This design was run with a modified .lib file in place of the original IHP SG13G2 PDK's. Gate delays, capacitances and power were changed (see the excerpt below), so these are not the results of the original IHP SG13G2. The PDK's .lef, .gds and wire RC files are unchanged.

**config.mk**
```make
export PLATFORM = ihp-sg13g2
export DESIGN_NAME = fft_ram_loader_flat
export DESIGN_NICKNAME = d
export VERILOG_FILES = /design/src/rtl/fft_ram_loader_pkg.sv /design/src/rtl/fft_ram_loader_if.sv /design/src/rtl/fft_bitrev_index.sv /design/src/rtl/fft_ram_loader.sv /design/src/flat_wrapper.sv
export SDC_FILE = /design/constraint.sdc
export NUM_CORES = 1
export LEC_CHECK = 0
export BUFFER_PORTS_ARGS = -buffer_cell sg13g2_buf_2
export CAP_MARGIN = 20
export CORE_AREA = 20 20 138 141
export DETAILED_ROUTE_END_ITERATION = 16
export DIE_AREA = 0 0 158 161
export LIB_FILES = /design/modified/sg13g2_stdcell_typ_1p20V_25C.lib
export PLACE_DENSITY_LB_ADDON = 0.05
export RECOVER_POWER = 50
export SETUP_SLACK_MARGIN = 0.05
export SYNTH_ARGS = -nofsm -noshare
export SYNTH_HDL_FRONTEND = slang
export SYNTH_SLANG_ARGS = --single-unit
```
**constraint.sdc**
```tcl
create_clock -name clk -period 1.2 [get_ports clk]
set_clock_uncertainty 0.2 [all_clocks]
set_input_delay 0.06 -clock clk [delete_from_list [all_inputs] [get_ports clk]]
set_output_delay 0.06 -clock clk [all_outputs]
set_load 0.005 [all_outputs]
```
**src/rtl/fft_ram_loader_pkg.sv**
```systemverilog
// Shared FFT defaults and the loader FSM state encoding.
package fft_ram_loader_pkg;

  localparam int FFT_WORDSIZE   = 16;
  localparam int FFT_ADDRSIZE   = 3;
  localparam int FFT_NUMSAMPLES = 32;
  localparam int FFT_NUMSTAGES  = 5;
  localparam int FFT_NUMBANKS   = 4;

  typedef enum logic [1:0] {
    IDLE = 2'd0,
    LOAD = 2'd1,
    DONE = 2'd2
  } load_state_t;

endpackage

```
**src/rtl/fft_ram_loader_if.sv**
```systemverilog
// Load handshake, sample stream and four-bank RAM write port of the loader.
interface fft_ram_loader_if
  import fft_ram_loader_pkg::*;
#(
  parameter int WORDSIZE = FFT_WORDSIZE,
  parameter int ADDRSIZE = FFT_ADDRSIZE
);

  logic                ld_data;
  logic                ld_done;
  logic                s_valid;
  logic [WORDSIZE-1:0] s_data;
  logic                s_ready;
  logic                wr_en0, wr_en1, wr_en2, wr_en3;
  logic [ADDRSIZE-1:0] wr_addr0, wr_addr1, wr_addr2, wr_addr3;
  logic [WORDSIZE-1:0] wr_data0, wr_data1, wr_data2, wr_data3;

  modport master (
    output ld_data, s_valid, s_data,
    input  ld_done, s_ready,
    input  wr_en0, wr_en1, wr_en2, wr_en3,
    input  wr_addr0, wr_addr1, wr_addr2, wr_addr3,
    input  wr_data0, wr_data1, wr_data2, wr_data3
  );

  modport slave (
    input  ld_data, s_valid, s_data,
    output ld_done, s_ready,
    output wr_en0, wr_en1, wr_en2, wr_en3,
    output wr_addr0, wr_addr1, wr_addr2, wr_addr3,
    output wr_data0, wr_data1, wr_data2, wr_data3
  );

endinterface

```
**src/rtl/fft_bitrev_index.sv**
```systemverilog
// Combinational index reverser; passes the index through unchanged when ENABLE=0.
module fft_bitrev_index #(
  parameter int WIDTH  = 5,
  parameter bit ENABLE = 1'b1
) (
  input  logic [WIDTH-1:0] idx,
  output logic [WIDTH-1:0] idx_out
);

  always_comb begin
    idx_out = idx;
    if (ENABLE) begin
      for (int unsigned i = 0; i < WIDTH; i++) begin
        idx_out[i] = idx[WIDTH-1-i];
      end
    end
  end

endmodule

```
**src/rtl/fft_ram_loader.sv**
```systemverilog
// Streams one frame of samples into four FFT RAM banks, optionally in bit-reversed order.
module fft_ram_loader
  import fft_ram_loader_pkg::*;
#(
  parameter int WORDSIZE   = FFT_WORDSIZE,
  parameter int ADDRSIZE   = FFT_ADDRSIZE,
  parameter int NUMSAMPLES = FFT_NUMSAMPLES,
  parameter int BITREV     = 1
) (
  input logic            clk,
  input logic            rst,
  fft_ram_loader_if.slave bus
);

  localparam int IDXW = ADDRSIZE + 2;
  localparam int CNTW = IDXW + 1;
  localparam logic [CNTW-1:0] LAST = CNTW'(NUMSAMPLES - 1);
  localparam logic [CNTW-1:0] FULL = CNTW'(NUMSAMPLES);

  load_state_t         state;
  logic [CNTW-1:0]     n;
  logic                ready_q;
  logic                done_q;
  logic [3:0]          wr_en_q;
  logic [ADDRSIZE-1:0] wr_addr_q [4];
  logic [WORDSIZE-1:0] wr_data_q [4];

  logic [IDXW-1:0]     j;
  logic [1:0]          bank;
  logic                xfer;

  fft_bitrev_index #(
    .WIDTH  (IDXW),
    .ENABLE (BITREV != 0)
  ) u_bitrev (
    .idx     (n[IDXW-1:0]),
    .idx_out (j)
  );

  assign bank = j[1:0];
  // ready_q is only ever high in LOAD, so it alone qualifies a transfer.
  assign xfer = bus.s_valid & ready_q;

  always_ff @(posedge clk) begin
    if (rst) begin
      state   <= IDLE;
      n       <= '0;
      ready_q <= 1'b0;
      done_q  <= 1'b0;
      wr_en_q <= '0;
      for (int unsigned b = 0; b < 4; b++) begin
        wr_addr_q[b] <= '0;
        wr_data_q[b] <= '0;
      end
    end else begin
      wr_en_q <= '0;
      if (xfer) begin
        wr_en_q[bank]   <= 1'b1;
        wr_addr_q[bank] <= j[IDXW-1:2];
        wr_data_q[bank] <= bus.s_data;
      end

      case (state)
        IDLE: begin
          ready_q <= 1'b0;
          done_q  <= 1'b0;
          if (bus.ld_data) begin
            state   <= LOAD;
            n       <= '0;
            ready_q <= 1'b1;
          end
        end
        LOAD: begin
          if (!bus.ld_data) begin
            state   <= IDLE;
            n       <= '0;
            ready_q <= 1'b0;
          end else if (xfer) begin
            n       <= n + CNTW'(1);
            ready_q <= (n != LAST);
          end else if (n == FULL) begin
            // Entered one edge after the last transfer; ld_done follows one edge later.
            state <= DONE;
          end
        end
        DONE: begin
          ready_q <= 1'b0;
          if (!bus.ld_data) begin
            state  <= IDLE;
            done_q <= 1'b0;
          end else begin
            done_q <= 1'b1;
          end
        end
        default: begin
          state   <= IDLE;
          ready_q <= 1'b0;
          done_q  <= 1'b0;
        end
      endcase
    end
  end

  assign bus.s_ready  = ready_q;
  assign bus.ld_done  = done_q;
  assign bus.wr_en0   = wr_en_q[0];
  assign bus.wr_en1   = wr_en_q[1];
  assign bus.wr_en2   = wr_en_q[2];
  assign bus.wr_en3   = wr_en_q[3];
  assign bus.wr_addr0 = wr_addr_q[0];
  assign bus.wr_addr1 = wr_addr_q[1];
  assign bus.wr_addr2 = wr_addr_q[2];
  assign bus.wr_addr3 = wr_addr_q[3];
  assign bus.wr_data0 = wr_data_q[0];
  assign bus.wr_data1 = wr_data_q[1];
  assign bus.wr_data2 = wr_data_q[2];
  assign bus.wr_data3 = wr_data_q[3];

endmodule

```
**src/flat_wrapper.sv**
```systemverilog
// flat-port wrapper written by rule: the top's interface ports become plain ports
module fft_ram_loader_flat import fft_ram_loader_pkg::*;
#(
  parameter int WORDSIZE   = FFT_WORDSIZE,
  parameter int ADDRSIZE   = FFT_ADDRSIZE,
  parameter int NUMSAMPLES = FFT_NUMSAMPLES,
  parameter int BITREV     = 1
)
  (clk, rst, bus_ld_data, bus_s_valid, bus_s_data, bus_ld_done, bus_s_ready, bus_wr_en0, bus_wr_en1, bus_wr_en2, bus_wr_en3, bus_wr_addr0, bus_wr_addr1, bus_wr_addr2, bus_wr_addr3, bus_wr_data0, bus_wr_data1, bus_wr_data2, bus_wr_data3);
  fft_ram_loader_if #(.WORDSIZE(WORDSIZE), .ADDRSIZE(ADDRSIZE)) bus_i ();
  input logic clk;
  input logic rst;
  input wire logic [$bits(bus_i.ld_data)-1:0] bus_ld_data;
  input wire logic [$bits(bus_i.s_valid)-1:0] bus_s_valid;
  input wire logic [$bits(bus_i.s_data)-1:0] bus_s_data;
  output wire logic [$bits(bus_i.ld_done)-1:0] bus_ld_done;
  output wire logic [$bits(bus_i.s_ready)-1:0] bus_s_ready;
  output wire logic [$bits(bus_i.wr_en0)-1:0] bus_wr_en0;
  output wire logic [$bits(bus_i.wr_en1)-1:0] bus_wr_en1;
  output wire logic [$bits(bus_i.wr_en2)-1:0] bus_wr_en2;
  output wire logic [$bits(bus_i.wr_en3)-1:0] bus_wr_en3;
  output wire logic [$bits(bus_i.wr_addr0)-1:0] bus_wr_addr0;
  output wire logic [$bits(bus_i.wr_addr1)-1:0] bus_wr_addr1;
  output wire logic [$bits(bus_i.wr_addr2)-1:0] bus_wr_addr2;
  output wire logic [$bits(bus_i.wr_addr3)-1:0] bus_wr_addr3;
  output wire logic [$bits(bus_i.wr_data0)-1:0] bus_wr_data0;
  output wire logic [$bits(bus_i.wr_data1)-1:0] bus_wr_data1;
  output wire logic [$bits(bus_i.wr_data2)-1:0] bus_wr_data2;
  output wire logic [$bits(bus_i.wr_data3)-1:0] bus_wr_data3;
  assign bus_i.ld_data = bus_ld_data;
  assign bus_i.s_valid = bus_s_valid;
  assign bus_i.s_data = bus_s_data;
  assign bus_ld_done = bus_i.ld_done;
  assign bus_s_ready = bus_i.s_ready;
  assign bus_wr_en0 = bus_i.wr_en0;
  assign bus_wr_en1 = bus_i.wr_en1;
  assign bus_wr_en2 = bus_i.wr_en2;
  assign bus_wr_en3 = bus_i.wr_en3;
  assign bus_wr_addr0 = bus_i.wr_addr0;
  assign bus_wr_addr1 = bus_i.wr_addr1;
  assign bus_wr_addr2 = bus_i.wr_addr2;
  assign bus_wr_addr3 = bus_i.wr_addr3;
  assign bus_wr_data0 = bus_i.wr_data0;
  assign bus_wr_data1 = bus_i.wr_data1;
  assign bus_wr_data2 = bus_i.wr_data2;
  assign bus_wr_data3 = bus_i.wr_data3;
  fft_ram_loader #(.WORDSIZE(WORDSIZE), .ADDRSIZE(ADDRSIZE), .NUMSAMPLES(NUMSAMPLES), .BITREV(BITREV)) u_core (.clk(clk), .rst(rst), .bus(bus_i));
endmodule
```
**ihp-sg13g2_excerpts/config.mk**
```make
# Some lines of ihp-sg13g2/config.mk
# A value set with ?= is a default, which the design's own settings replace.
export DONT_USE_CELLS += \
sg13g2_lgcp_1 \
sg13g2_sighold \
sg13g2_slgcp_1 \
sg13g2_dfrbp_2
export IO_PLACER_V ?= Metal2
export IO_PLACER_H ?= Metal3
export MIN_ROUTING_LAYER    ?= Metal2
export MAX_ROUTING_LAYER    ?= Metal5
```
**ihp-sg13g2_excerpts/tech.lef**
```lef
# Some lines of ihp-sg13g2/lef/sg13g2_tech.lef
LAYER Metal1
  TYPE ROUTING ;
  DIRECTION HORIZONTAL ;
  PITCH 0.42 ;
  WIDTH 0.16 ;
END Metal1
LAYER Metal2
  TYPE ROUTING ;
  DIRECTION VERTICAL ;
  PITCH 0.48 ;
  WIDTH 0.20 ;
END Metal2
LAYER Metal3
  TYPE ROUTING ;
  DIRECTION HORIZONTAL ;
  PITCH 0.42 ;
  WIDTH 0.20 ;
END Metal3
LAYER Metal4
  TYPE ROUTING ;
  DIRECTION VERTICAL ;
  PITCH 0.48 ;
  WIDTH 0.20 ;
END Metal4
LAYER Metal5
  TYPE ROUTING ;
  DIRECTION HORIZONTAL ;
  PITCH 0.42 ;
  WIDTH 0.20 ;
END Metal5
# Some lines of ihp-sg13g2/lef/sg13g2_stdcell.lef
SITE CoreSite
  CLASS CORE ;
  SIZE 0.48 BY 3.78 ;
END CoreSite
```
**ihp-sg13g2_excerpts/setRC.tcl**
```tcl
# Some lines of ihp-sg13g2/setRC.tcl
# Resistance in kohm and capacitance in pF, per um of wire. Final timing uses extracted values instead.
set_layer_rc -layer Metal2 -resistance 2.53519E-03 -capacitance 1.69121E-04
set_layer_rc -layer Metal3 -resistance 1.54329E-03 -capacitance 1.82832E-04
set_layer_rc -layer Metal4 -resistance 6.31424E-04 -capacitance 1.66454E-04
set_layer_rc -layer Metal5 -resistance 6.84051E-04 -capacitance 8.57431E-05
set_wire_rc -signal -resistance 2.07259E-03 -capacitance 1.73072E-04
set_wire_rc -clock -resistance 2.48603E-03 -capacitance 1.44812E-04
```
**ihp-sg13g2_excerpts/modified/cells.lib**
```liberty
/* modified .lib (not the original values) */
/* An excerpt, not the whole library; the values are the modified ones that the flow read. Cells:
   for some kinds of gate, the type with the most instances after synthesis (run 1). It also covers
   part of the worst setup path after synthesis (run 1). Delay tables are given for some arcs of
   that path, cut to the rows and columns near its slews and loads. Of an arc's conditions, only
   those that set its delay on the path are kept. The other tables are samples, cut to their first
   index points. Other cells, attributes and tables are omitted. */
/* /design/modified/sg13g2_stdcell_typ_1p20V_25C.lib (modified) */
library (sg13g2_stdcell_typ_1p20V_25C) {
  delay_model : table_lookup;
  capacitive_load_unit (1,pf);
  leakage_power_unit : "1pW";
  time_unit : "1ns";
  voltage_unit : "1V";
  input_threshold_pct_fall : 50;
  input_threshold_pct_rise : 50;
  nom_voltage : 1.2;
  output_threshold_pct_fall : 50;
  output_threshold_pct_rise : 50;
  slew_lower_threshold_pct_fall : 20;
  slew_lower_threshold_pct_rise : 20;
  slew_upper_threshold_pct_fall : 80;
  slew_upper_threshold_pct_rise : 80;
  power_lut_template (POWER_7x7ds1) {
    variable_1 : input_transition_time;
    variable_2 : total_output_net_capacitance;
  }
  lu_table_template (TIMING_DELAY_7x7ds1) {
    variable_1 : input_net_transition;
    variable_2 : total_output_net_capacitance;
  }
  power_lut_template (passive_POWER_7x1ds1) {
    variable_1 : input_transition_time;
  }
  cell (sg13g2_a21oi_1) {
    area : 9.072;
    cell_leakage_power : 50.3699;
    pin (Y) {
      direction : "output";
      function : "!((A1*A2)+B1)";
      timing () {
        related_pin : "A1";
        timing_sense : negative_unate;
        timing_type : combinational;
        cell_rise (TIMING_DELAY_7x7ds1) {
          index_1 ("0.0186, 0.0966");
          index_2 ("0.001, 0.0234");
          values ( \
            "0.0469102, 0.178703", \
            "0.0726478, 0.211162" \
          );
        }
      }
    }
    pin (A1) {
      direction : "input";
      capacitance : 0.00274267;
    }
    pin (A2) {
      direction : "input";
      capacitance : 0.00277504;
    }
    pin (B1) {
      direction : "input";
      capacitance : 0.00261924;
    }
  }
  cell (sg13g2_and4_1) {
    area : 14.5152;
    cell_leakage_power : 101.779;
    pin (X) {
      direction : "output";
      function : "(A*B*C*D)";
      timing () {
        related_pin : "A";
        timing_sense : positive_unate;
        timing_type : combinational;
        cell_rise (TIMING_DELAY_7x7ds1) {
          index_1 ("0.0186, 0.0966");
          index_2 ("0.001, 0.0234, 0.039");
          values ( \
            "0.067132, 0.116023, 0.142909", \
            "0.0848774, 0.134174, 0.161011" \
          );
        }
      }
    }
    pin (A) {
      direction : "input";
      capacitance : 0.00286742;
    }
    pin (B) {
      direction : "input";
      capacitance : 0.00301991;
    }
    pin (C) {
      direction : "input";
      capacitance : 0.00301434;
    }
    pin (D) {
      direction : "input";
      capacitance : 0.00302397;
    }
  }
  cell (sg13g2_buf_1) {
    area : 7.2576;
    cell_leakage_power : 94.8726;
    pin (X) {
      direction : "output";
      function : "A";
      timing () {
        related_pin : "A";
        timing_sense : positive_unate;
        timing_type : combinational;
        cell_rise (TIMING_DELAY_7x7ds1) {
          index_1 ("0.0186, 0.0966");
          index_2 ("0.001, 0.0234, 0.039");
          values ( \
            "0.0323056, 0.0749548, 0.103279", \
            "0.0539333, 0.0969982, 0.125369" \
          );
        }
      }
    }
    pin (A) {
      direction : "input";
      capacitance : 0.00185598;
    }
  }
  cell (sg13g2_dfrbpq_1) {
    area : 48.9888;
    cell_leakage_power : 387.992;
    pin (Q) {
      direction : "output";
      function : "IQ";
      timing () {
        related_pin : "CLK";
        timing_sense : non_unate;
        timing_type : rising_edge;
        cell_fall (TIMING_DELAY_7x7ds1) {
          index_1 ("0.0186, 0.0966");
          index_2 ("0.001, 0.0234");
          values ( \
            "0.114171, 0.154747", \
            "0.142002, 0.182671" \
          );
        }
      }
    }
    pin (CLK) {
      direction : "input";
      capacitance : 0.00299125;
      internal_power () {
        rise_power (passive_POWER_7x1ds1) {
          index_1 ("0.0186, 0.0966");
          values ( \
            "0.00640714, 0.00618309" \
          );
        }
      }
    }
    pin (D) {
      direction : "input";
      capacitance : 0.00153319;
    }
    pin (RESET_B) {
      direction : "input";
      capacitance : 0.00549359;
    }
    ff (IQ,IQN) {
      clear : "RESET_B'";
      clocked_on : "CLK";
      next_state : "D";
    }
  }
  cell (sg13g2_inv_1) {
    area : 5.4432;
    cell_leakage_power : 41.5821;
    pin (Y) {
      direction : "output";
      function : "!(A)";
      timing () {
        related_pin : "A";
        timing_sense : negative_unate;
        timing_type : combinational;
        cell_rise (TIMING_DELAY_7x7ds1) {
          index_1 ("0.0186, 0.0966, 0.174");
          index_2 ("0.001, 0.0234");
          values ( \
            "0.0115162, 0.0475423", \
            "0.0223067, 0.0713322", \
            "0.0276972, 0.0901768" \
          );
        }
      }
    }
    pin (A) {
      direction : "input";
      capacitance : 0.00324022;
    }
  }
  cell (sg13g2_mux2_1) {
    area : 18.144;
    cell_leakage_power : 135.486;
    pin (X) {
      direction : "output";
      function : "(!S*A0)+(S*A1)";
      timing () {
        related_pin : "A0";
        timing_sense : positive_unate;
        timing_type : combinational;
        cell_rise (TIMING_DELAY_7x7ds1) {
          index_1 ("0.0186, 0.0966");
          index_2 ("0.001, 0.0234, 0.039");
          values ( \
            "0.0598771, 0.1134, 0.147043", \
            "0.0867929, 0.140568, 0.174284" \
          );
        }
      }
      internal_power () {
        related_pin : "S";
        rise_power (POWER_7x7ds1) {
          index_1 ("0.0186, 0.0966");
          index_2 ("0.001, 0.0234, 0.039");
          values ( \
            "0.00934907, 0.00974109, 0.00976942", \
            "0.00925499, 0.00962713, 0.00968728" \
          );
        }
      }
    }
    pin (A0) {
      direction : "input";
      capacitance : 0.00228005;
    }
    pin (A1) {
      direction : "input";
      capacitance : 0.00236538;
    }
    pin (S) {
      direction : "input";
      capacitance : 0.00414125;
    }
  }
  cell (sg13g2_nand2_1) {
    area : 7.2576;
    cell_leakage_power : 70.6837;
    pin (Y) {
      direction : "output";
      function : "!(A*B)";
      internal_power () {
        related_pin : "B";
        rise_power (POWER_7x7ds1) {
          index_1 ("0.0186, 0.0966");
          index_2 ("0.001, 0.0234");
          values ( \
            "0.0012468, 0.0013411", \
            "0.00114929, 0.00125409" \
          );
        }
      }
    }
    pin (A) {
      direction : "input";
      capacitance : 0.00303023;
    }
    pin (B) {
      direction : "input";
      capacitance : 0.00312703;
    }
  }
  cell (sg13g2_nand3b_1) {
    area : 12.7008;
    pin (Y) {
      direction : "output";
      function : "!(!A_N*B*C)";
      timing () {
        related_pin : "A_N";
        timing_sense : positive_unate;
        timing_type : combinational;
        cell_fall (TIMING_DELAY_7x7ds1) {
          index_1 ("0.0186, 0.0966");
          index_2 ("0.001, 0.0234");
          values ( \
            "0.0784325, 0.220479", \
            "0.11094, 0.253006" \
          );
        }
      }
    }
    pin (A_N) {
      direction : "input";
      capacitance : 0.00233369;
    }
    pin (B) {
      direction : "input";
      capacitance : 0.00312174;
    }
    pin (C) {
      direction : "input";
      capacitance : 0.00313933;
    }
  }
  cell (sg13g2_nand4_1) {
    area : 10.8864;
    pin (Y) {
      direction : "output";
      function : "!(A*B*C*D)";
      timing () {
        related_pin : "D";
        timing_sense : negative_unate;
        timing_type : combinational;
        cell_fall (TIMING_DELAY_7x7ds1) {
          index_1 ("0.0186, 0.0966, 0.174");
          index_2 ("0.001, 0.0234");
          values ( \
            "0.085445, 0.268717", \
            "0.112058, 0.298685", \
            "0.130295, 0.322839" \
          );
        }
      }
    }
    pin (A) {
      direction : "input";
      capacitance : 0.00301458;
    }
    pin (B) {
      direction : "input";
      capacitance : 0.00316086;
    }
    pin (C) {
      direction : "input";
      capacitance : 0.00318052;
    }
    pin (D) {
      direction : "input";
      capacitance : 0.00314931;
    }
  }
  cell (sg13g2_nor2b_1) {
    area : 9.072;
    cell_leakage_power : 74.2471;
    pin (Y) {
      direction : "output";
      function : "!(A+!B_N)";
    }
    pin (A) {
      direction : "input";
      capacitance : 0.00245572;
    }
    pin (B_N) {
      direction : "input";
      capacitance : 0.00190338;
    }
  }
  cell (sg13g2_nor3_2) {
    area : 16.3296;
    pin (Y) {
      direction : "output";
      function : "!(A+B+C)";
      timing () {
        related_pin : "B";
        timing_sense : negative_unate;
        timing_type : combinational;
        cell_rise (TIMING_DELAY_7x7ds1) {
          index_1 ("0.0966, 0.174, 0.3294");
          index_2 ("0.001, 0.0468");
          values ( \
            "0.0722873, 0.241775", \
            "0.0840821, 0.262987", \
            "0.0986718, 0.303488" \
          );
        }
      }
    }
    pin (A) {
      direction : "input";
      capacitance : 0.00483814;
    }
    pin (B) {
      direction : "input";
      capacitance : 0.00483151;
    }
    pin (C) {
      direction : "input";
      capacitance : 0.00468035;
    }
  }
  cell (sg13g2_o21ai_1) {
    area : 9.072;
    cell_leakage_power : 51.9224;
    pin (Y) {
      direction : "output";
      function : "!((A1+A2)*B1)";
      timing () {
        related_pin : "B1";
        timing_sense : negative_unate;
        timing_type : combinational;
        when : "(!A1 * A2)";
        cell_rise (TIMING_DELAY_7x7ds1) {
          index_1 ("0.0186, 0.0966");
          index_2 ("0.001, 0.0234");
          values ( \
            "0.0157268, 0.0623178", \
            "0.0299952, 0.0883536" \
          );
        }
      }
    }
    pin (A1) {
      direction : "input";
      capacitance : 0.00404586;
    }
    pin (A2) {
      direction : "input";
      capacitance : 0.00400872;
    }
    pin (B1) {
      direction : "input";
      capacitance : 0.00385156;
    }
  }
  cell (sg13g2_tiehi) {
    area : 7.2576;
    cell_leakage_power : 36.001;
    pin (L_HI) {
      direction : "output";
      function : "1";
    }
  }
  cell (sg13g2_xnor2_1) {
    area : 14.5152;
    cell_leakage_power : 85.6975;
    pin (Y) {
      direction : "output";
      function : "!(A^B)";
      timing () {
        related_pin : "A";
        timing_sense : non_unate;
        timing_type : combinational;
        cell_rise (TIMING_DELAY_7x7ds1) {
          index_1 ("0.0186, 0.0966");
          index_2 ("0.001, 0.0234");
          values ( \
            "0.0331816, 0.113713", \
            "0.0499821, 0.133336" \
          );
        }
      }
    }
    pin (A) {
      direction : "input";
      capacitance : 0.00449743;
    }
    pin (B) {
      direction : "input";
      capacitance : 0.00407065;
    }
  }
}
```
(results with the modified .lib)
======== Use of the excerpt's cells after synthesis (run 1) ========
cells by type
  cell              number  area of all instances (sq um)
  dfrbpq_1          90      4409.0
  nand2_1           82      595.1
  mux2_1            38      689.5
  nor2b_1           38      344.7
  o21ai_1           27      244.9
  a21oi_1           26      235.9
  buf_1             15      108.9
  inv_1             7       38.1
  nand4_1           5       54.4
  nor3_2            2       32.7
  and4_1            2       29.0
  xnor2_1           2       29.0
  nand3b_1          1       12.7
  tiehi             1       7.3
  other types (14)  41      444.5
  all cells         377     7275.7

======== Worst setup path after synthesis (run 1), arc by arc ========
Ideal clock, no wire load.
launch
  path kind ............................... register to register
  launch clock arrival .................... 0.0000 ns
arc by arc
  cell      timing arc  edges         input transition (ns)  fanout  load capacitance (pF)  arc delay (ns)
  dfrbpq_1  CLK -> Q    rise -> fall  0.0000                 6       0.0175                 0.1375
  nand3b_1  A_N -> Y    fall -> fall  0.0458                 6       0.0207                 0.2147
  nor3_2    B -> Y      fall -> rise  0.1990                 1       0.0033                 0.0955
  nand4_1   D -> Y      rise -> fall  0.0634                 1       0.0037                 0.1234
  o21ai_1   B1 -> Y     fall -> rise  0.0878                 1       0.0015                 0.0297
at the end point
  arrival ................................. 0.6009 ns
  required time ........................... 0.9112 ns
  path slack .............................. 0.3103 ns

(results with the modified .lib)
==> results, run 1 <==
- The run finished, with violations left.
- The final reports fail on fanout limit.
- Detailed placement ended at an HPWL of 11400 microns.
- Clock-pin slew was measured on the worst setup and hold paths at 0.02 ns.
- The startpoint identified for the worst register-to-register timing path is u_core.n[4].
- The share of total power dissipated in combinational logic is 0.044.
- The design received a total of 0 well taps at floorplan.
- For this run, the number of Yosys warnings is 1.
- After filler insertion, the fill cell instance count of the layout stands at 697.
- The minimum setup slack among reg-to-reg paths is 0.14 ns.
- The critical path is of the reg2reg type.
- The detail-routed net length per standard cell is 23.2 microns.
- The number of global-route vias before repair is 3408.
- The sequential element share of the synthesized area is 0.606.
- Max-cap violations in this run came to 0.
- Counting along the longest clock path gives a buffer depth of 2.
- The number of antenna violations at the first check in global routing was 0.
- The CTS root buffer is sg13g2_buf_4.
- The number of max-fanout violations in the final report is 1.
- The critical path required time is 1.10 ns.
- The initial core utilization is 0.528.
- The headroom to the max-slew limit is 0.896.
- The mean cell area of the mapped netlist is 19.3 sq um.
- The standard cell core area is 0.0138 sq mm.
- The count of standard-cell rows is 31.
- The first global-routing pass estimated 22600 microns of wire.
- The number of levels the H-tree was split into is 4.
- The worst setup path is launched from a flip-flop.
- The cell area that synthesis handed to floorplanning was 0.00728 sq mm.
- For this design the ratio of total power to cell area is 423 mW/mm^2.
- The worst min-delay path class is reg2reg.
- Across the VDD grid, the largest voltage drop is 6.06 mV.
- Adding up every negative setup slack in the final design gives 0 ns.
- The first detailed-routing pass took 4 iterations.
- Counting instances, the worst hold path has a depth of 2.
- The terminus of the critical flop-to-flop path is u_core.n[5].
- The internal power of the cells totals 3.14 mW.
- The detail route stage leaves a number of antenna-violating nets equal to 0.
- The average vias per placed instance is 5.06.
- Of the total power, the share spent switching nets is 0.216.
- The sequential share of power is 0.595.
- The final-report hold violation count is 0.
- The die area is 0.0254 sq mm.
- The clock network latency to the later pin of the worst-skew pair is 0.19 ns.
- The maximum number of pins on one net before global-route repair is 17.
- The total of endpoints with negative setup slack in the final report is 0.
- The startpoint identified for the worst hold timing path is u_core.wr_data_q[0][2].
- The number of buffers created by CTS is 17.
- The count of cell types in the netlist is 28.
- After technology mapping, the gate count stands at 377.
- The detailed-routing wirelength on Metal2 is 7820 microns.
- The power dissipated by switching net loads is 0.867 mW.
- The total length of routed wires is 14400 microns.
- The routed layout has 3143 vias.
- Counting cells, the worst reg-to-reg path comes to 5.
- The number of top-level design ports is 102.
- Summed over all cells, the static leakage comes to 208 nW.
- Dividing the final minimum period by the clock period gives 0.881.
- The worst path in the final design needs a cycle of 1.06 ns, including I/O delays and setup.
- The die boundary height is 161 microns.
- The area added between synthesis and finish is 30.4%.
- The antenna diode count is 0.
- The number of buffers inserted by port buffering is 101.
- The TritonCTS clock tree is done.
- The x dimension of the die is 158 microns.
- For this run, the top clock speed supported by timing is 946 MHz.
- The global placer's final weighted congestion is 0.503.
- Post-CTS repair changed the size of 0 cells.
- After detailed routing, the Metal3 layer carries 6410 microns of wire.
- For this run, design rule violations remaining after detail routing come to 0.
- Setup repair after global routing left no endpoint under its margin.
- The element type at the critical path end is a flip-flop.
- The routed design uses 158 microns of Metal4 wire.
- After global routing the overflow that remains totals 0.
- At the end of the flow, the number of nets in the layout was 637.
- Synthesis inferred 90 register bits.
- In the final layout, the share of cells above drive strength 1 is 0.0821.
- CTS saw 90 sinks.
- For the pin with the worst max-slew slack, the measured transition is 0.262 ns.
- Of all nets on the critical path, the largest fanout is 6.
- The total global-route track usage is 0.0794.
- The iteration-0 DRC count of the detailed router is 162.
- The max-slew violation count is 0.
- The total design power is 4.01 mW.
- The fraction of power consumed by the clock network is 0.362.
- The hold path endpoint is u_core.wr_data_q[0][2].
- For the worst setup path, the data arrival time is 0.96 ns.
## registers in the layout, summed over array words and instances (netlist names)
register and flops:
u_core.wr_data_q 64, u_core.n 6, u_core.wr_en_q 4, u_core.wr_addr_q 12
u_core.bus.ld_done 1, u_core.state 2, u_core.bus.s_ready 1
## logic make-up after synthesis
logic type	Yosys count	share of synthesized area
AO/OA/AOI/OAI	53	0.0661
XOR/XNOR	2	0.00399
buffers and inverters	35	0.0441
flip-flops	90	0.606
multiplexers	38	0.0948
other	1	0.000998
AND/OR/NAND/NOR	158	0.184
## cells in the final DEF, fill, tap and decap left out, types with 16 or more instances in the layout
| cell type | Yosys | layout |
|---|---|---|
| sg13g2_a21oi_1 | 26 | 26 |
| sg13g2_buf_1 | 15 | 117 |
| sg13g2_buf_2 | 10 | 24 |
| sg13g2_buf_8 | 1 | 16 |
| sg13g2_dfrbpq_1 | 90 | 90 |
| sg13g2_dlygate4sd3_1 | 0 | 19 |
| sg13g2_mux2_1 | 38 | 38 |
| sg13g2_nand2_1 | 82 | 82 |
| sg13g2_nor2b_1 | 38 | 38 |
| sg13g2_o21ai_1 | 27 | 27 |
| sg13g2_tiehi | 1 | 90 |
## what timing repair did
action                                  4_1_cts  5_1_grt
endpoints found under the setup margin        0        1
hold endpoints to repair                     84        0
hold buffers                                 19        0
setup buffers                                 0        0
## synth_stat cells (all sizes together)
master / instances / area share
nor2b: 38 / 0.047
and3: 1 / 0.0017
dfrbpq: 90 / 0.61
nor4: 5 / 0.0090
nor2: 7 / 0.0075
xnor2: 2 / 0.0040
and2: 1 / 0.0012
and4: 2 / 0.0040
buf: 28 / 0.039
o21ai: 27 / 0.034
nand2: 83 / 0.083
tiehi: 1 / 0.0010
nand3b: 1 / 0.0017
mux2: 38 / 0.095
nand4: 5 / 0.0075
inv: 7 / 0.0052
a21oi: 26 / 0.032
nor3: 7 / 0.011
nand3: 5 / 0.0062
nand2b: 3 / 0.0037
## power by group through the flow
stage	Combinational, mW	Clock, mW	Sequential [mW]
global placement	0.148	0	2.40
finish	0.175	1.45	2.39
floorplan	0.0854	0	2.40
global route	0.199	1.60	2.39
CTS	0.173	1.49	2.39
detailed placement	0.148	0	2.40
## layer usage
metal	GRT usage	vias up	part of all wire
Metal5	0	-	0
Metal2	0.198	1384	0.54
Metal3	0.127	37	0.45
Metal4	0	0	0.011
Metal1	-	1722	-
## critical path, stage by stage (launching register included)
cell and delay (ns):
sg13g2_dfrbpq_1 0.17, sg13g2_buf_1 0.08, sg13g2_nand4_1 0.20, sg13g2_nor4_1 0.19, sg13g2_nand2_1 0.10, sg13g2_o21ai_1 0.03
## worst max path at each step
stage                  startpoint                       to
2_1_floorplan     u_core.state[1]              u_core.n[4]
3_3_place_gp          u_core.n[4]   u_core.wr_data_q[1][7]
5_1_grt               u_core.n[4]              u_core.n[5]
4_1_cts               u_core.n[4]  u_core.wr_data_q[1][11]
6_report              u_core.n[4]              u_core.n[5]
3_5_place_dp   u_core.bus.s_ready   u_core.wr_data_q[0][9]
## stage by stage
| stage | hold slack, ns | setup slack [ns] | utilization | instance area, sq um | std cells |
|---|---|---|---|---|---|
| 6_report | 0.0225 | 0.142 | 0.689 | 9490 | 621 |
| 3_5_place_dp | -0.00469 | 0.139 | 0.643 | 8850 | 579 |
| 3_3_place_gp | -0.00524 | 0.178 | 0.643 | 8850 | 579 |
| 4_1_cts | 0.0239 | 0.132 | 0.700 | 9640 | 621 |
| 5_1_grt | 0.0295 | 0.0580 | 0.689 | 9490 | 621 |
| 2_1_floorplan | -0.0662 | 0.310 | - | 7920 | 466 |
## area by class of cell
cell class | instances | area (sq um) | area share
clock buffer | 23 | 479 | 0.0505
inverter | 7 | 38.1 | 0.00401
multi-input combinational | 251 | 2530 | 0.267
sequential | 90 | 4410 | 0.465
tie | 90 | 653 | 0.0688
timing repair buffer | 160 | 1380 | 0.145
(Power assumes the default switching activity.)
==> inputs of run 2 (changes only) <==
ABC_AREA = 1   (was not set)
CORE_AREA = 20 20 140 143   (was 20 20 138 141)
DIE_AREA = 0 0 160 163   (was 0 0 158 161)
(results with the modified .lib)
==> run 2 against run 1 <==
Against the previous run: the run still ends with fanout limit unresolved; via count is 5.2% higher; combinational power is 14% higher; sequential share of layout area is 1.4 points lower; register-to-register slack hardly changed; clock power hardly changed; global-route usage hardly changed; largest cell class unchanged; non-clock buffer count is 16 lower; wire length is 3.6% higher; first-iteration DRC count is 8.0% lower; critical path type unchanged.
==> results, run 2 <==
- The max-cap violation count came to 0 (unchanged).
- The standard cell core area is 0.0140 sq mm (+1.6%).
- The power density normalized to cell area is 414 mW/mm^2 (-2.0%).
- The critical path required time came to 1.11 ns (about the same).
- The DRC violations left came to 0 (unchanged).
- The count of cell types in the netlist is 20 (-29%).
- The x dimension of the die came to 160 microns (+1.3%).
- The cell count after synthesis is 478 (+27%).
- The most common cell after layout, fill and taps aside is sg13g2_nor2_1.
- The mean cell area of the mapped netlist is 15.8 sq um (-18%).
- The clock transition at the register clock pins on the worst setup and hold paths after CTS is 0.02 ns (about the same).
- The warning count from the yosys run was 1 (unchanged).
- The number of buffers inserted by post-CTS setup repair is 0 (unchanged).
- The wire length of the first global-routing pass is 23100 microns (+2.5%).
- The largest area contributor in the netlist is sg13g2_dfrbpq_1.
- The final-report hold violation count is 0 (unchanged).
- The tap cell count is 0 (unchanged).
- The number of global-route vias before repair is 3492 (+2.5%).
- The slew at the pin closest to its max-slew limit came to 0.198 ns (-0.0635 ns).
- The element type at the critical path end is a flip-flop.
- The initial core utilization is 0.539 (+0.0113).
- The residual antenna-violating net count after detailed routing is 0 (unchanged).
- The flow ran to the end, but the final reports show violations.
- The number of antenna violations at the first check in global routing is 0 (unchanged).
- The largest registers in the layout are u_core.wr_data_q (64), u_core.wr_addr_q (12), u_core.n (6).
- The power dissipated by switching net loads is 0.894 mW (+3.1%).
- The detail-routed net length per standard cell is 20.7 microns (-11%).
- The fraction of final layout cells with drive strength greater than 1 is 0.161 (+0.0790).
- Setup repair after global routing left no endpoint under its margin.
- The total internal power came to 3.16 mW (+0.45%).
- The filler-free cell count of the finished design came to 720 (+16%).
- The portion of total power attributed to combinational logic is 0.049 (+0.005).
- The checks that failed: fanout limit.
- The number of levels the H-tree was split into came to 4 (unchanged).
- The number of nets at the end of the flow came to 736 (+16%).
- The element type at the critical path start is a flip-flop.
- The worst voltage drop across the vdd grid is 8.76 mV (+45%).
- The number of buffers created by CTS is 17 (unchanged).
- The number of filler instances in the final layout is 718 (+3.0%).
- The average vias per placed instance came to 4.59 (-9.3%).
- The die area was 0.0261 sq mm (+2.5%).
- The fraction of post-synthesis cell area in the top cell type by area is 0.584 (-0.0222).
- The maximum clock insertion buffer count is 2 (unchanged).
- The number of register bits inferred by synthesis is 90 (unchanged).
- The flip-flop count of the largest register, all copies and words added is 64 (unchanged).
- The worst hold path belongs to the class reg2reg.
- The switching fraction of total power is 0.221 (+0.00437).
- The area added between synthesis and finish is 29.5%.
- The headroom to the max-slew limit is 0.921 (+0.0253).
- The detailed-route via count is 3306 (+5.2%).
- By area the synthesized netlist is led by sg13g2_dfrbpq_1 (58%), sg13g2_nor2_1 (11%), sg13g2_inv_1 (8.1%).
- The share of the cycle needed by the critical path after routing is 0.886 (+0.00517).
- The total of endpoints with negative setup slack in the final report is 0 (unchanged).
- The cell count after placement is 678 (+17%).
- The iteration-0 DRC count of the detailed router is 149 (-8.0%).
- The total number of clock tree sinks was 90 (unchanged).
- The final standard cell utilization of the core came to 0.699 (+0.00979).
- The max-slew violation count is 0 (unchanged).
- The antenna diode count is 0 (unchanged).
- The root buffer cell chosen for the clock tree is sg13g2_buf_4.
- The prevailing post-synth register cell is sg13g2_dfrbpq_1.
- The library cells used most frequently in the layout, excluding fill and tap cells, are sg13g2_nor2_1 (115), sg13g2_inv_1 (112), sg13g2_buf_1 (101).
- The Metal3 wire length is 6410 microns (about the same).
- The sequential element share of the synthesized area came to 0.584 (-0.0222).
- The TritonCTS clock tree is done.
- The number of top-level design ports came to 102 (unchanged).
- The number of buffers inserted by port buffering was 101 (unchanged).
- The cell with the most instances after synthesis is sg13g2_nor2_1.
- The commonest cells after synthesis are sg13g2_nor2_1 (115), sg13g2_inv_1 (112), sg13g2_dfrbpq_1 (90).
- The detailed-routing wirelength on Metal2 is 8320 microns (+6.4%).
- The leakage power summed over all cells is 205 nW (-1.4%).
- The maximum number of pins on one net before global-route repair is 17 (unchanged).
- The total length of routed wires is 14900 microns (+3.6%).
- The sum of overflow across all layers after global routing is 0 (unchanged).
- The clock network latency to the later pin of the worst-skew pair is 0.19 ns (about the same).
- The total global-route track usage is 0.0798 (+0.000415).
- The global placer's final weighted congestion came to 0.525 (+4.4%).
- The accumulated negative setup slack is 0 ns (unchanged).
- The placed wire-length estimate came to 11500 microns (+1.1%).
- Counting flops per register, the top entry is u_core.wr_data_q.
- The peak clock frequency supported by timing is 940 MHz (-0.58%).
- The count of standard-cell rows is 31 (unchanged).
- The die boundary height is 163 microns (+1.2%).
- The category of the critical setup timing path is reg2reg.
- The fraction of power consumed by the clock network is 0.362 (about the same).
- The number of max-fanout violations in the final report is 1 (unchanged).
- The post-route minimum period is 1.06 ns (+0.00620 ns).
- The total length of routed Metal4 wires is 154 microns (-2.5%).
- The sequential share of power was 0.589 (-0.006).
- The netlist area before placement is 0.00755 sq mm (+3.8%).
- The top fanout value on the critical path is 8 (+2).
- The critical path data arrival time was 0.97 ns (about the same).
- The number of iterations in the first detailed-routing pass is 4 (unchanged).
run 2: cell count changes after synthesis, moves of 30 or more:
cell and change:
sg13g2_inv_1 +105, sg13g2_mux2_1 -38, sg13g2_nand2_1 -79, sg13g2_nor2_1 +109
sg13g2_nor2_2 +31, sg13g2_nor2b_2 +30
run 2: power groups by stage:
stage | Clock, mW | Combinational, mW | Sequential, mW
after floorplan | 0 | 0.111 | 2.40
after global placement | 0 | 0.172 | 2.40
after detailed placement | 0 | 0.174 | 2.40
after CTS | 1.51 | 0.198 | 2.39
after global routing | 1.60 | 0.230 | 2.39
final | 1.47 | 0.200 | 2.39
run 2: path summary, 6_finish.rpt:
kind | startpoint | to | slack, ns | depth (start not counted)
setup / recovery | u_core.bus.s_ready | u_core.wr_data_q[1][1] | 0.14 | 8
hold / removal | u_core.bus.ld_done | u_core.bus.ld_done | 0.03 | 2
setup reg to reg | u_core.bus.s_ready | u_core.wr_data_q[1][1] | 0.14 | 8
hold reg to reg | u_core.bus.ld_done | u_core.bus.ld_done | 0.03 | 2
run 2: layer usage:
metal   global-route usage  up-vias  share of wire
Metal4                   0        2          0.010
Metal3               0.123       42           0.43
Metal1                   -     1863              -
Metal5                   0        -         0.0012
Metal2               0.207     1399           0.56
run 2: cell families (layout without fill, tap and decap cells):
logic type / count (synthesis) / count (layout) / synth area share
AO/OA/AOI/OAI: 31 / 31 / 0.0417
AND/OR/NAND/NOR: 230 / 230 / 0.273
other: 1 / 90 / 0.000961
buffers and inverters: 126 / 279 / 0.101
flip-flops: 90 / 90 / 0.584
run 2: area by class of cell:
class / instances / area, sq um / share of cell area
timing repair buffer: 144 / 1260 / 0.129
sequential: 90 / 4410 / 0.451
inverter: 112 / 610 / 0.0623
tie: 90 / 653 / 0.0668
multi-input combinational: 261 / 2370 / 0.242
clock buffer: 23 / 479 / 0.0490
run 2: what timing repair did:
action	4_1_cts	5_1_grt
endpoints found under the hold margin	77	0
resized for setup	0	0
setup endpoints to repair	0	0
hold buffers	19	0
run 2: critical path: stages, from the launching register on:
cell,delay [ns]
sg13g2_dfrbpq_1,0.15
sg13g2_nand2_2,0.11
sg13g2_nor2_2,0.11
sg13g2_nand2_2,0.09
sg13g2_nand2_2,0.12
sg13g2_buf_2,0.10
sg13g2_nor2b_1,0.03
sg13g2_nor2_1,0.06
sg13g2_inv_1,0.02
run 2: stage by stage:
stage               setup slack (ns)  hold WS [ns]  power [mW]  cell area [sq um]
floorplan                      0.314       -0.0318        2.51               8200
global placement               0.173        0.0127        2.57               9150
detailed placement             0.141        0.0155        2.58               9150
CTS                            0.132        0.0348        4.09               9940
global route                  0.0604        0.0478        4.21               9780
finish                         0.136        0.0323        4.05               9780
==> inputs of run 3 (changes only) <==
CELL_PAD_IN_SITES_DETAIL_PLACEMENT = 1   (was not set)
CELL_PAD_IN_SITES_GLOBAL_PLACEMENT = 2   (was not set)
CORE_AREA = 20 20 168 171   (was 20 20 140 143)
DIE_AREA = 0 0 188 191   (was 0 0 160 163)
(results with the modified .lib)
==> run 3 against run 2 <==
Against the previous run: die area rose by 38%; sequential cell count did not move; largest power group unchanged; critical path depth rose by 2; wire length rose by 13%; the run still ends with fanout limit unresolved; largest cell class unchanged.
==> results, run 3 (synthesis results as in run 2) <==
- The largest register by flop count is u_core.wr_data_q.
- The final-report hold violation count is 0 (unchanged).
- The leakage power summed over all cells came to 458 nW (+120%).
- The top fanout value on the critical path is 8 (unchanged).
- The flip-flop count of the largest register, all copies and words added is 64 (unchanged).
- The maximum clock insertion buffer count is 2 (unchanged).
- The average vias per placed instance was 4.52 (-1.5%).
- The DRC violations left came to 0 (unchanged).
- Setup repair after global routing could not meet its margin everywhere.
- The headroom to the max-slew limit is 0.918 (-0.00262).
- The total number of clock tree sinks is 90 (unchanged).
- The sequential share of power is 0.494 (-0.095).
- The die boundary height is 191 microns (+17%).
- The post-route minimum period is 1.07 ns (+0.00224 ns).
- The number of nets at the end of the flow is 740 (+0.54%).
- The total global-route track usage is 0.0661 (-0.0137).
- The iteration-0 DRC count of the detailed router is 90 (-40%).
- The sum of overflow across all layers after global routing is 0 (unchanged).
- The multi-input logic area is 0.00237 sq mm (unchanged).
- The slew at the pin closest to its max-slew limit came to 0.205 ns (+0.00656 ns).
- The final reports fail on fanout limit.
- The pre-CTS setup slack came to 0.0603 ns (-0.0811 ns).
- The number of global-route vias before repair is 3623 (+3.8%).
- The detailed-route via count is 3273 (-1.0%).
- The hold path startpoint is u_core.wr_data_q[3][8].
- The category of the critical setup timing path is in2reg.
- The max-slew violation count is 0 (unchanged).
- The critical path required time is 1.09 ns (-0.02 ns).
- The power density normalized to cell area was 476 mW/mm^2 (+15%).
- The worst min-delay path class is reg2reg.
- The terminus of the critical flop-to-flop path is u_core.wr_data_q[2][10].
- The CTS root buffer is sg13g2_buf_8.
- The element type at the critical path start is a primary input.
- The antenna diode count is 0 (unchanged).
- The number of buffers created by CTS was 17 (unchanged).
- The total design power is 4.84 mW (+19%).
- The global placer's final weighted congestion is 0.547 (+4.2%).
- The maximum number of pins on one net before global-route repair is 17 (unchanged).
- The detail-routed net length per standard cell came to 23.2 microns (+12%).
- The post-route worst setup slack is 0.134 ns (-0.00224 ns).
- The final standard cell utilization of the core is 0.467 (-0.232).
- The number of max-fanout violations in the final report came to 1 (unchanged).
- The clock transition at the register clock pins on the worst setup and hold paths after CTS came to 0.02 ns (about the same).
- The die area is 0.0359 sq mm (+38%).
- The x dimension of the die is 188 microns (+18%).
- The footprint of the flip-flops and latches is 0.00441 sq mm (unchanged).
- In the final layout, the registers with the most flip-flops are u_core.wr_data_q (64), u_core.wr_addr_q (12), u_core.n (6).
- The worst voltage drop across the vdd grid is 8.07 mV (-7.9%).
- The number of filler instances in the final layout is 1548 (+120%).
- The count of standard-cell rows came to 39 (+26%).
- The startpoint of the worst-slack reg-to-reg timing path is u_core.bus.s_ready.
- The number of antenna violations at the first check in global routing came to 0 (unchanged).
- The residual antenna-violating net count after detailed routing is 0 (unchanged).
- The number of top-level design ports is 102 (unchanged).
- The TritonCTS clock tree is done.
- The share of the cycle needed by the critical path after routing is 0.888 (+0.00186).
- The minimum setup slack among reg-to-reg paths came to 0.14 ns (about the same).
- The final worst hold slack is 0.0342 ns (+0.00189 ns).
- The total length of routed wires was 16800 microns (+13%).
- The flow ran to the end, but the final reports show violations.
- The wire length of the first global-routing pass is 25900 microns (+12%).
- The element type at the critical path end is a flip-flop.
- The clock network latency to the later pin of the worst-skew pair is 0.17 ns (-0.02 ns).
- The cell depth of the worst min-delay path is 2 (unchanged).
- The peak clock frequency supported by timing is 938 MHz (-0.21%).
- The number of iterations in the first detailed-routing pass is 4 (unchanged).
- The placed wire-length estimate is 13100 microns (+14%).
- The fraction of final layout cells with drive strength greater than 1 is 0.159 (-0.00227).
- The max-cap violation count was 0 (unchanged).
- The total internal power was 3.76 mW (+19%).
- The number of levels the H-tree was split into is 4 (unchanged).
- The total of endpoints with negative setup slack in the final report is 0 (unchanged).
- The tap cell count is 0 (unchanged).
- The number of buffers inserted by port buffering is 101 (unchanged).
- The worst hold path terminates at u_core.wr_data_q[3][8].
- The critical path data arrival time is 0.95 ns (-0.02 ns).
- The initial core utilization is 0.347 (-0.193).
- The number of cells on the worst reg-to-reg path came to 8 (unchanged).
- In the layout the commonest cells are sg13g2_nor2_1 (115), sg13g2_inv_1 (112), sg13g2_buf_1 (106).
- The accumulated negative setup slack is 0 ns (unchanged).
- The switching fraction of total power was 0.223 (+0.00218).
- The fraction of power consumed by the clock network was 0.464 (+0.102).
- The power dissipated by switching net loads was 1.08 mW (+21%).
- The standard cell core area is 0.0218 sq mm (+56%).
- The area added between synthesis and finish is 34.6%.
- The portion of total power attributed to combinational logic is 0.042 (-0.007).
- The most common cell after layout, fill and taps aside is sg13g2_nor2_1.
[run 3: cell types whose count changed in the layout (fill, tap and decap cells not counted)]
cell and delta:
sg13g2_buf_16 +16, sg13g2_buf_8 -15, sg13g2_buf_1 +5, sg13g2_buf_2 -1, sg13g2_buf_4 -1
[run 3: stage by stage]
stage,area [sq um],instances
CTS,10300,718
finish,10200,724
detailed placement,9130,676
global placement,9130,676
floorplan,8200,567
global route,10200,724
[run 3: critical path, stage by stage]
cell and delay [ns]:
sg13g2_dlygate4sd3_1 0.22, sg13g2_buf_2 0.04, sg13g2_nand2_2 0.11, sg13g2_nor2_2 0.11, sg13g2_nand2_2 0.10, sg13g2_buf_1 0.06
sg13g2_buf_1 0.10, sg13g2_nor2_1 0.09, sg13g2_nor2_2 0.04, sg13g2_inv_1 0.02
[run 3: area by class of cell]
type                       count  area share
clock buffer                  23      0.0823
inverter                     112      0.0600
multi-input combinational    261       0.233
sequential                    90       0.434
tie                           90      0.0642
timing repair buffer         148       0.127
[run 3: power groups by stage]
| stage | sequential (mW) | clock [mW] | combinational (mW) |
|---|---|---|---|
| 4_1_cts | 2.39 | 2.32 | 0.205 |
| 6_report | 2.39 | 2.25 | 0.203 |
| 3_5_place_dp | 2.40 | 0 | 0.180 |
| 5_1_grt | 2.39 | 2.44 | 0.236 |
| 3_3_place_gp | 2.40 | 0 | 0.179 |
| 2_1_floorplan | 2.40 | 0 | 0.111 |
[run 3: timing repair]
action / 4_1_cts / 5_1_grt
hold buffers: 19 / 0
endpoints found under the setup margin: 0 / 21
gates resized for setup: 0 / 1
setup buffers: 0 / 6
endpoints found under the hold margin: 77 / 0
[run 3: worst max path at each step]
| stage | from | end | slack, ns |
|---|---|---|---|
| global route | u_core.bus.s_ready | u_core.wr_data_q[2][2] | 0.04 |
| floorplan | u_core.bus.s_ready | u_core.wr_addr_q[1][0] | 0.31 |
| finish | bus_s_valid | u_core.wr_data_q[2][10] | 0.13 |
| global placement | u_core.bus.s_ready | u_core.wr_data_q[2][1] | 0.11 |
| CTS | u_core.bus.s_ready | u_core.wr_data_q[2][2] | 0.06 |
| detailed placement | u_core.bus.s_ready | u_core.wr_data_q[2][2] | 0.06 |
[run 3: layer usage]
layer   track usage  wire (microns)  vias to the layer above
Metal1            -               -                     1875
Metal2        0.166            9210                     1392
Metal3        0.106            7490                        6
Metal4            0              61                        0
Metal5            0               0                        -
